[src/rtl/conv1_frame_ctrl_pkg.sv]
// conv1_frame_ctrl_pkg: shared state encoding, sizing helpers and constants
// for the conv1 frame sequencer.
package conv1_frame_ctrl_pkg;

  typedef enum logic [2:0] {
    ST_IDLE   = 3'd0,
    ST_LOAD_W = 3'd1,
    ST_STREAM = 3'd2,
    ST_DRAIN  = 3'd3,
    ST_DONE   = 3'd4
  } state_t;

  localparam int W_ADDR_W = 5;

  // Counter width able to hold 0..n-1 (at least one bit).
  function automatic int cnt_w(input int n);
    return (n <= 2) ? 1 : $clog2(n);
  endfunction

  // A pixel closes a full kernel window once both coordinates reach KERNEL_W-1.
  function automatic logic in_window(input int x, input int y, input int k);
    return (x >= k - 1) && (y >= k - 1);
  endfunction

endpackage

[src/rtl/conv1_frame_ctrl_if.sv]
// conv1_frame_if: pixel stream, engine feed and weight-load signals of the
// conv1 sequencer. master = controller side, slave = pixel source / engine / ROM.
interface conv1_frame_if #(
  parameter int PIX_W = 8,
  parameter int WGT_W = 16
);
  logic [PIX_W-1:0]        pix_in_data;
  logic                    pix_in_valid;
  logic                    pix_in_ready;
  logic [PIX_W-1:0]        eng_data;
  logic                    eng_data_valid;
  logic                    eng_img_en;
  logic [4:0]              w_rom_addr;
  logic signed [WGT_W-1:0] w_rom_data;
  logic                    w_load_en;
  logic [4:0]              w_load_idx;
  logic signed [WGT_W-1:0] w_load_data;
  logic                    eng_out_valid;

  modport master (
    input  pix_in_data, pix_in_valid, w_rom_data,
    output pix_in_ready, eng_data, eng_data_valid, eng_img_en,
           w_rom_addr, w_load_en, w_load_idx, w_load_data, eng_out_valid
  );

  modport slave (
    output pix_in_data, pix_in_valid, w_rom_data,
    input  pix_in_ready, eng_data, eng_data_valid, eng_img_en,
           w_rom_addr, w_load_en, w_load_idx, w_load_data, eng_out_valid
  );
endinterface

[src/rtl/conv1_frame_ctrl_pos_counter.sv]
// conv1_pos_counter: x/y pixel position inside the frame. Advances on en,
// x wraps at IMG_W and carries into y; y wraps at IMG_H. last flags the final pixel.
module conv1_pos_counter
  import conv1_frame_ctrl_pkg::*;
#(
  parameter int IMG_W = 200,
  parameter int IMG_H = 200,
  parameter int XW    = cnt_w(IMG_W),
  parameter int YW    = cnt_w(IMG_H)
) (
  input  logic          clk,
  input  logic          rst,
  input  logic          clr,
  input  logic          en,
  output logic [XW-1:0] x_cnt,
  output logic [YW-1:0] y_cnt,
  output logic          last
);

  // Raster-order position update; clr has priority over en.
  always_ff @(posedge clk or posedge rst) begin
    if (rst) begin
      x_cnt <= '0;
      y_cnt <= '0;
    end else if (clr) begin
      x_cnt <= '0;
      y_cnt <= '0;
    end else if (en) begin
      if (x_cnt == XW'(IMG_W - 1)) begin
        x_cnt <= '0;
        y_cnt <= (y_cnt == YW'(IMG_H - 1)) ? '0 : y_cnt + 1'b1;
      end else begin
        x_cnt <= x_cnt + 1'b1;
      end
    end
  end

  assign last = (x_cnt == XW'(IMG_W - 1)) && (y_cnt == YW'(IMG_H - 1));

endmodule

[src/rtl/conv1_frame_ctrl.sv]
// conv1_frame_ctrl: sequencer for the conv1 5x5 engine. Loads KERNEL_W^2
// weights from the ROM, streams one IMG_W x IMG_H frame with valid/ready,
// flags valid engine sums and pulses done after draining the pipeline.
// Optional build macro CONV1_CTRL_STALL_CNT_EN adds stall_cnt, the number of
// STREAM cycles without an incoming pixel.
module conv1_frame_ctrl
  import conv1_frame_ctrl_pkg::*;
#(
  parameter int IMG_W    = 200,
  parameter int IMG_H    = 200,
  parameter int KERNEL_W = 5,
  parameter int PIPE_LAT = 2,
  parameter int PIX_W    = 8,
  parameter int WGT_W    = 16
) (
  input  logic            clk,
  input  logic            rst,
  input  logic            start,
  input  logic            abort,
  output logic            busy,
  output logic            done,
  conv1_frame_if.master   bus
`ifdef CONV1_CTRL_STALL_CNT_EN
  ,
  output logic [31:0]     stall_cnt
`endif
);

  localparam int N_WGT = KERNEL_W * KERNEL_W;
  localparam int XW    = cnt_w(IMG_W);
  localparam int YW    = cnt_w(IMG_H);
  localparam int DRN_W = cnt_w(PIPE_LAT + 1);

  state_t                  state;
  logic [W_ADDR_W-1:0]     k_cnt;
  logic [DRN_W-1:0]        drn_cnt;
  logic                    pix_rdy;
  logic                    img_en;
  logic                    wld_en;
  logic                    accept;
  logic                    start_go;
  logic                    abort_go;
  logic                    pos_clr;
  logic                    pos_last;
  logic [XW-1:0]           x_cnt;
  logic [YW-1:0]           y_cnt;
  logic                    win;
  logic signed [WGT_W-1:0] wgt_p0;
  logic [PIX_W-1:0]        eng_data_p1;
  logic                    vld_p1;
  logic [PIPE_LAT:0]       vld_p;

  assign accept   = bus.pix_in_valid & pix_rdy;
  assign start_go = (state == ST_IDLE) & start & ~abort;
  assign abort_go = abort & ((state == ST_LOAD_W) | (state == ST_STREAM) | (state == ST_DRAIN));
  assign pos_clr  = abort | (state == ST_IDLE);
  assign win      = accept & in_window(int'(x_cnt), int'(y_cnt), KERNEL_W);

  conv1_pos_counter #(
    .IMG_W (IMG_W),
    .IMG_H (IMG_H),
    .XW    (XW),
    .YW    (YW)
  ) u_pos (
    .clk   (clk),
    .rst   (rst),
    .clr   (pos_clr),
    .en    (accept),
    .x_cnt (x_cnt),
    .y_cnt (y_cnt),
    .last  (pos_last)
  );

  // Frame FSM with registered control outputs.
  always_ff @(posedge clk or posedge rst) begin
    if (rst) begin
      state   <= ST_IDLE;
      busy    <= 1'b0;
      done    <= 1'b0;
      pix_rdy <= 1'b0;
      img_en  <= 1'b0;
      wld_en  <= 1'b0;
      k_cnt   <= '0;
      drn_cnt <= '0;
    end else begin
      done <= 1'b0;
      if (abort_go) begin
        state   <= ST_IDLE;
        busy    <= 1'b0;
        pix_rdy <= 1'b0;
        img_en  <= 1'b0;
        wld_en  <= 1'b0;
        k_cnt   <= '0;
        drn_cnt <= '0;
      end else begin
        case (state)
          ST_IDLE: begin
            if (start_go) begin
              state  <= ST_LOAD_W;
              busy   <= 1'b1;
              wld_en <= 1'b1;
              k_cnt  <= '0;
            end
          end
          ST_LOAD_W: begin
            if (k_cnt == W_ADDR_W'(N_WGT - 1)) begin
              state   <= ST_STREAM;
              wld_en  <= 1'b0;
              k_cnt   <= '0;
              pix_rdy <= 1'b1;
              img_en  <= 1'b1;
            end else begin
              k_cnt <= k_cnt + 1'b1;
            end
          end
          ST_STREAM: begin
            if (accept && pos_last) begin
              state   <= ST_DRAIN;
              pix_rdy <= 1'b0;
              img_en  <= 1'b0;
              drn_cnt <= '0;
            end
          end
          ST_DRAIN: begin
            if (drn_cnt == DRN_W'(PIPE_LAT)) begin
              state <= ST_DONE;
              done  <= 1'b1;
            end else begin
              drn_cnt <= drn_cnt + 1'b1;
            end
          end
          ST_DONE: begin
            state <= ST_IDLE;
            busy  <= 1'b0;
          end
          default: begin
            state <= ST_IDLE;
            busy  <= 1'b0;
          end
        endcase
      end
    end
  end

  // Stage p1: accepted pixel registered toward the engine.
  always_ff @(posedge clk or posedge rst) begin
    if (rst) begin
      eng_data_p1 <= '0;
      vld_p1      <= 1'b0;
    end else begin
      vld_p1 <= accept;
      if (accept) eng_data_p1 <= bus.pix_in_data;
    end
  end

  // Window-valid delay line; keeps shifting outside STREAM so late sums still flag.
  always_ff @(posedge clk or posedge rst) begin
    if (rst) begin
      vld_p <= '0;
    end else begin
      vld_p[0] <= win;
      for (int i = 1; i <= PIPE_LAT; i++) vld_p[i] <= vld_p[i-1];
    end
  end

`ifdef CONV1_CTRL_STALL_CNT_EN
  // Bubble counter: STREAM cycles with no pixel offered, restarted by each accepted start.
  always_ff @(posedge clk or posedge rst) begin
    if (rst) begin
      stall_cnt <= '0;
    end else if (start_go) begin
      stall_cnt <= '0;
    end else if ((state == ST_STREAM) && !bus.pix_in_valid) begin
      stall_cnt <= stall_cnt + 32'd1;
    end
  end
`endif

  assign wgt_p0             = bus.w_rom_data;
  assign bus.pix_in_ready   = pix_rdy;
  assign bus.eng_img_en     = img_en;
  assign bus.eng_data       = eng_data_p1;
  assign bus.eng_data_valid = vld_p1;
  assign bus.w_rom_addr     = k_cnt;
  assign bus.w_load_en      = wld_en;
  assign bus.w_load_idx     = wld_en ? k_cnt : '0;
  assign bus.w_load_data    = wld_en ? wgt_p0 : '0;
  assign bus.eng_out_valid  = vld_p[PIPE_LAT];

endmodule
[src/flat_wrapper.sv]
// flat-port wrapper written by rule: the top's interface ports become plain ports
module conv1_frame_ctrl_flat import conv1_frame_ctrl_pkg::*;
#(
  parameter int IMG_W    = 200,
  parameter int IMG_H    = 200,
  parameter int KERNEL_W = 5,
  parameter int PIPE_LAT = 2,
  parameter int PIX_W    = 8,
  parameter int WGT_W    = 16
)
  (clk, rst, start, abort, busy, done, bus_pix_in_data, bus_pix_in_valid, bus_w_rom_data, bus_pix_in_ready, bus_eng_data, bus_eng_data_valid, bus_eng_img_en, bus_w_rom_addr, bus_w_load_en, bus_w_load_idx, bus_w_load_data, bus_eng_out_valid);
  conv1_frame_if #(.PIX_W(PIX_W), .WGT_W(WGT_W)) bus_i ();
  input  logic clk;
  input  logic rst;
  input  logic start;
  input  logic abort;
  output logic busy;
  output logic done;
  input wire logic [$bits(bus_i.pix_in_data)-1:0] bus_pix_in_data;
  input wire logic [$bits(bus_i.pix_in_valid)-1:0] bus_pix_in_valid;
  input wire logic [$bits(bus_i.w_rom_data)-1:0] bus_w_rom_data;
  output wire logic [$bits(bus_i.pix_in_ready)-1:0] bus_pix_in_ready;
  output wire logic [$bits(bus_i.eng_data)-1:0] bus_eng_data;
  output wire logic [$bits(bus_i.eng_data_valid)-1:0] bus_eng_data_valid;
  output wire logic [$bits(bus_i.eng_img_en)-1:0] bus_eng_img_en;
  output wire logic [$bits(bus_i.w_rom_addr)-1:0] bus_w_rom_addr;
  output wire logic [$bits(bus_i.w_load_en)-1:0] bus_w_load_en;
  output wire logic [$bits(bus_i.w_load_idx)-1:0] bus_w_load_idx;
  output wire logic [$bits(bus_i.w_load_data)-1:0] bus_w_load_data;
  output wire logic [$bits(bus_i.eng_out_valid)-1:0] bus_eng_out_valid;
  assign bus_i.pix_in_data = bus_pix_in_data;
  assign bus_i.pix_in_valid = bus_pix_in_valid;
  assign bus_i.w_rom_data = bus_w_rom_data;
  assign bus_pix_in_ready = bus_i.pix_in_ready;
  assign bus_eng_data = bus_i.eng_data;
  assign bus_eng_data_valid = bus_i.eng_data_valid;
  assign bus_eng_img_en = bus_i.eng_img_en;
  assign bus_w_rom_addr = bus_i.w_rom_addr;
  assign bus_w_load_en = bus_i.w_load_en;
  assign bus_w_load_idx = bus_i.w_load_idx;
  assign bus_w_load_data = bus_i.w_load_data;
  assign bus_eng_out_valid = bus_i.eng_out_valid;
  conv1_frame_ctrl #(.IMG_W(IMG_W), .IMG_H(IMG_H), .KERNEL_W(KERNEL_W), .PIPE_LAT(PIPE_LAT), .PIX_W(PIX_W), .WGT_W(WGT_W)) u_core (.clk(clk), .rst(rst), .start(start), .abort(abort), .busy(busy), .done(done), .bus(bus_i));
endmodule
[config.mk]
export PLATFORM = ihp-sg13g2
export DESIGN_NAME = conv1_frame_ctrl_flat
export DESIGN_NICKNAME = d
export VERILOG_FILES = /design/src/rtl/conv1_frame_ctrl_pkg.sv /design/src/rtl/conv1_frame_ctrl_if.sv /design/src/rtl/conv1_frame_ctrl_pos_counter.sv /design/src/rtl/conv1_frame_ctrl.sv /design/src/flat_wrapper.sv
export SDC_FILE = /design/constraint.sdc
export NUM_CORES = 1
export LEC_CHECK = 0
export BUFFER_PORTS_ARGS = -buffer_cell sg13g2_buf_2
export CAP_MARGIN = 20
export CORE_UTILIZATION = 43
export CTS_CLUSTER_DIAMETER = 120
export CTS_CLUSTER_SIZE = 4
export DETAILED_ROUTE_END_ITERATION = 10
export HOLD_SLACK_MARGIN = 0.12
export PLACE_DENSITY = 0.69
export SETUP_SLACK_MARGIN = 0.02
export SYNTH_ARGS = -nofsm -noshare
export SYNTH_HDL_FRONTEND = slang
export SYNTH_HIERARCHICAL = 1
export SYNTH_SLANG_ARGS = --single-unit
[constraint.sdc]
create_clock -name clk -period 4.05 [get_ports clk]
set_clock_uncertainty 0.15 [all_clocks]
set_input_delay 0.81 -clock clk [delete_from_list [all_inputs] [get_ports clk]]
set_output_delay 0.81 -clock clk [all_outputs]
set_load 0.01 [all_outputs]
# Word level (Yosys, flattened, before mapping)
# Cells that the tools add are included.
# Widths: inputs -> output; s select.
dict set report word_totals {
  register_bits 42
  latch_bits 0
  mem_bits_rw 0
  mem_bits_ro 0
  in_bits 29
  out_inout_bits 41
  elab_cells 93
  mem_count 0
}
dict set report classes {
  add_sub_neg 4
  n_mul 0
  div 0
  order_cmp 2
  eq_ne 13
  shifts 0
  n_mux 36
  n_bitwise 9
  reduce_logical 17
}
# op n
set ops {}
lappend ops {{$mux 8} 7}
lappend ops {{$mux 5} 4}
lappend ops {{$add 8x1->8 const B} 2}
lappend ops {{$eq 8x8->1 const B} 2}
lappend ops {{$ge 8x3->1 const B} 2}
lappend ops {{$mux 16} 1}
lappend ops {{$mux 3} 5}
lappend ops {{$ne 3x2->1 const B} 4}
lappend ops {{$pmux 3 s4} 1}
lappend ops {{$mux 1} 10}
lappend ops {{$pmux 5 s2} 1}
lappend ops {{$reduce_and 3->1} 3}
lappend ops {{$reduce_bool 3->1} 3}
lappend ops {{$eq 3x2->1 const B} 2}
lappend ops {{$mux 2} 3}
lappend ops {{$pmux 1 s2} 3}
lappend ops {{$reduce_and 2->1} 3}
lappend ops {{$add 5x1->5 const B} 1}
lappend ops {{$and 1x1->1} 5}
lappend ops {{$eq 5x5->1 const B} 1}
lappend ops {{$pmux 2 s2} 1}
lappend ops {{$reduce_and 4->1} 1}
lappend ops {{$reduce_bool 2->1} 2}
lappend ops {{$eq 3x1->1 const B} 1}
lappend ops {{9 further kinds} 13}

# Longest topological paths before layout
dict set report logic_depth {
  depth_word 6
  depth_mapped 10
}

# Modules after synthesis
# The synthesis kept the hierarchy.
# module instances cells_per_inst area_each_um2 seq_area_each_um2
set modules_own_cells {}
lappend modules_own_cells {conv1_frame_ctrl 1 137 2418.4 1273.7}
lappend modules_own_cells {conv1_pos_counter 1 93 1540.4 783.8}

# Worst setup path after synthesis
# No wires, ideal clock.
dict set report synth_path {
  path_kind {input to register}
  startpoint {in bus_pix_in_valid}
  endpoint {reg u_core.u_pos.y_cnt[3]}
  setup_ps 122
  t_arrival_ps 2024
  t_required_ps 3778
  slack_ps 1754
  cell_stages 10
  path_buffers 3
  path_cell_list {nand2_1 -> buf_1 -> inv_1 -> buf_8 -> nand4_1 -> nor4_2 -> nand3_1 -> buf_4 -> or3_1 -> a21oi_2}
}
dict set report synth_via {
  elab_chain_len 3
}
# element line_no
set synth_rtl {}
lappend synth_rtl {{start: declaration} flat_wrapper.sv:20} ;# input wire logic [$bits(bus_i.pix_in_valid)-1:0] bus_pix_in_valid;
lappend synth_rtl {{$and 1x1->1} conv1_frame_ctrl.sv:53} ;# assign accept = bus.pix_in_valid & pix_rdy;
lappend synth_rtl {{named net u_core.accept} conv1_frame_ctrl.sv:40} ;# logic accept;
lappend synth_rtl {{$reduce_bool 2->1 (no line)} --}
lappend synth_rtl {{$reduce_and 2->1 (no line)} --}
lappend synth_rtl {{end signal: assignment} conv1_frame_ctrl_pos_counter.sv:31} ;# y_cnt <= (y_cnt == YW'(IMG_H - 1)) ? '0 : y_cnt + 1'b1;
lappend synth_rtl {{end: declaration} conv1_frame_ctrl_pos_counter.sv:16} ;# output logic [YW-1:0] y_cnt,
# The timed path passes the listed nets, and every way through them passes these cells.
# A chain may end at the register's enable or synchronous reset.

# Worst setup path in the final report
dict set report layout_path {
  startpoint {in bus_pix_in_valid}
  endpoint {reg u_core.u_pos.y_cnt[5]}
}
# Same word-level chain as after synthesis.

==> impl_metrics.ini <==
[run_status]
status = finished clean

[drt]
avgRoutedWirePerCell_um = 22.2
remaining_drc_errors = 0
via_count = 1837
ant_nets = 0
router_iterations_before_antenna_repair = 4
routed_via_density = 5.70
detailedRoute.firstIterationViolations = 146
wl_um = 7150

[cells_and_area]
area_added_between_synthesis_and_finish_pct = 20.7
final_net_count = 347
storage_element_area_mm2 = 0.00206
post_route_cells_drive_above_1_share_pct = 26.4
fin_util_pct = 52.9
nFillCells = 510
insertedDiodeCount = 0
multiInputGateArea_mm2 = 0.00171

[floorplan]
die_w_um = 131
vertical_die_dimension_um = 131
core.rowCount = 25
die_area_mm2 = 0.0171
placeableCoreArea_mm2 = 0.00903
tap_cell_count = 0
starting_utilization_of_the_core_area_pct = 43.9
design.portCount = 70

[worst_setup_path]
crit_path_start = bus_pix_in_valid
critical_path.startpoint_type = primary input
ff2ff_path_depth = 7
r2r_start = u_core/bus.eng_img_en
worst-endpoint-required_ps = 4000
timing.reg2reg.setup_slack_ps = 2340
maximum_net_fanout_on_the_critical_path = 8
timing_worst_setup_path_type = primary input to flop
timing.critical_path.arrival_ps = 2050
critical_path_capture_point = u_core/u_pos/y_cnt[5]
worst_setup_path_end_kind = flop
r2r-end = u_core/u_pos/y_cnt[5]

[global_route]
global_route.usage.total_pct = 5.88
antenna_found_initial = 0
grt-ovfl-total = 0
global_route_wire_length_before_repair_um = 11600
grt_max_degree = 9
grt_pass1_vias = 1851

[synthesis]
synth.most_common_cell = sg13g2_dfrbpq_1
synth_fp_nets = 259
synth_flop_cell = sg13g2_dfrbpq_1
syn_avg_cell_area_um2 = 17.2
post_synth_inst_count = 230
portion_of_the_post_synthesis_area_used_by_sequential_elements_pct = 52.0
ffs_latches_synth = 42
synth.top_cells.by_area = sg13g2_dfrbpq_1, sg13g2_and2_1, sg13g2_mux2_1
synth_common_cells = sg13g2_dfrbpq_1, sg13g2_nor2_1, sg13g2_and2_1
biggest_area_consumer_among_synthesized_cells = sg13g2_dfrbpq_1
ys_warn_count = 5
synth.cell_area_mm2 = 0.00396
number_of_distinct_library_cells_after_synthesis = 34
synth.top_cell.area_share_pct = 52.0

[sta]
setup_viol = 0
worst_pin_slew_ps = 403
period_minus_slack_ps = 2110
final-max-slew-violation-count = 0
final.setup.worst_slack_ps = 1940
fmaxAchievable_mhz = 475
max-slew-margin-rel_pct = 83.9
max_fanout_violation_count = 0
setup-tns-final_ps = 0
rsz_0062_raised_after_global_routing = false
hold_viol = 0
period_share_pct = 52.0

[clocking]
holdBufCountCts = 2
clkLatencyLatePin_ps = 220
cts_tree = built
clock-sinks = 42
clk_pin_slew_worst_paths_ps = 40
htreeDepth = 3
clock_path_buffers = 2
cts_root_buf = sg13g2_buf_4
cts_setup_buffers = 0
clock_buffers_created_by_tritoncts = 9
post_cts.resized_instances = 0

[placed_design]
detail_placement_hpwl_um = 5770
place.port_buffers = 69
place_congestion = 0.565
dpl_worst_slack_ps = 1730

[pwr]
design_power_total_mw = 0.903
pwr_density_cell_mw_per_mm2 = 189
leakage_nw = 288
vdd_ir_drop_max_mv = 3.63

[worst_hold_path]
worstHoldPathType = flop to flop
hold_start = u_core/drn_cnt[1]

[flow_run]
timing.max_cap.violations = 0
[power by group]
group	total, mW	switching, mW	internal [mW]
clock	0.180	0.0934	0.0861
combinational	0.110	0.0506	0.0589
sequential	0.614	0.0127	0.601
total	0.903	0.157	0.746
[worst min path at each step]
stage | endpoint | slack [ps] | cells after the start
6_report | u_core/drn_cnt[1] | 170 | 2
5_1_grt | u_core/bus.eng_data[5] | 180 | 1
4_1_cts | u_core/drn_cnt[1] | 170 | 2
3_5_place_dp | u_core/vld_p[1] | 30 | 0
3_3_place_gp | u_core/vld_p[1] | 30 | 0
2_1_floorplan | u_core/vld_p[1] | 30 | 0
[critical path: stages]
cell and delay (ps):
sg13g2_buf_2 60, sg13g2_nand2_1 80, sg13g2_inv_1 60, sg13g2_nand4_1 200, sg13g2_nor4_2 270, sg13g2_nand3_1 310, sg13g2_or3_1 200, sg13g2_a21oi_1 70
[sequential cells by signal (all words and copies together) (netlist names), 2 cells and up]
register / cells
u_core/vld_p: 3
u_core/state: 3
u_core/bus.eng_data: 8
u_core/u_pos/y_cnt: 8
u_core/bus.w_rom_addr: 5
u_core/drn_cnt: 2
u_core/u_pos/x_cnt: 8
[kinds of logic (layout without fill, tap and decap cells)]
logic type / count (synthesis) / count (layout) / synth area share [%]
simple gates: 113 / 113 / 26.5
compound gates: 31 / 31 / 7.79
buf+inv: 24 / 116 / 4.90
xor+xnor: 9 / 9 / 3.30
mux: 11 / 11 / 5.55
flops: 42 / 42 / 52.0
[metrics by stage]
step	hold slack, ps	cells	area [um2]
after detailed placement	34.8	305	4580
final	165	322	4780
after floorplan	33.6	230	3960
after global placement	34.4	305	4580
after CTS	167	322	4780
after global routing	183	322	4780
[per-layer routing]
| layer | track usage [%] | vias to the layer above | routed length, um |
|---|---|---|---|
| Metal2 | 15.5 | 825 | 4070 |
| Metal1 | - | 1000 | - |
| Metal3 | 8.87 | 12 | 3040 |
| Metal5 | 0 | - | 0 |
| Metal4 | 0 | 0 | 36 |
[cell usage in the layout, fill, tap and decap left out, types with 2 or more instances in the layout]
| cell | netlist | layout |
|---|---|---|
| sg13g2_a22oi_1 | 4 | 4 |
| sg13g2_nor3_1 | 8 | 8 |
| sg13g2_nor4_1 | 4 | 4 |
| sg13g2_dlygate4sd3_1 | 0 | 2 |
| sg13g2_and2_1 | 22 | 22 |
| sg13g2_nor4_2 | 2 | 2 |
| sg13g2_buf_2 | 0 | 69 |
| sg13g2_nand2_1 | 14 | 14 |
| sg13g2_mux2_1 | 10 | 10 |
| sg13g2_dfrbpq_1 | 42 | 42 |
| sg13g2_nand4_1 | 5 | 5 |
| sg13g2_buf_1 | 5 | 15 |
| sg13g2_xor2_1 | 7 | 7 |
| sg13g2_nand2b_1 | 6 | 6 |
| sg13g2_or2_1 | 2 | 2 |
| sg13g2_xnor2_1 | 2 | 2 |
| sg13g2_nand3_1 | 6 | 6 |
| sg13g2_a21oi_1 | 10 | 10 |
| sg13g2_a221oi_1 | 2 | 2 |
| sg13g2_and4_1 | 4 | 4 |
| sg13g2_nor2b_1 | 5 | 5 |
| sg13g2_o21ai_1 | 13 | 13 |
| sg13g2_nor2_1 | 25 | 25 |
| sg13g2_or3_1 | 4 | 4 |
| sg13g2_inv_1 | 15 | 21 |
| sg13g2_buf_4 | 2 | 9 |
[cell type report]
class	instances	share of cell area [%]
clock buffers	9	2.73
clock inverters	6	0.684
inverters	15	1.71
multi-input cells	164	35.7
flip-flops and latches	42	43.1
repair buffers	86	16.1
Note: power is estimated with default switching activity, not from simulation.
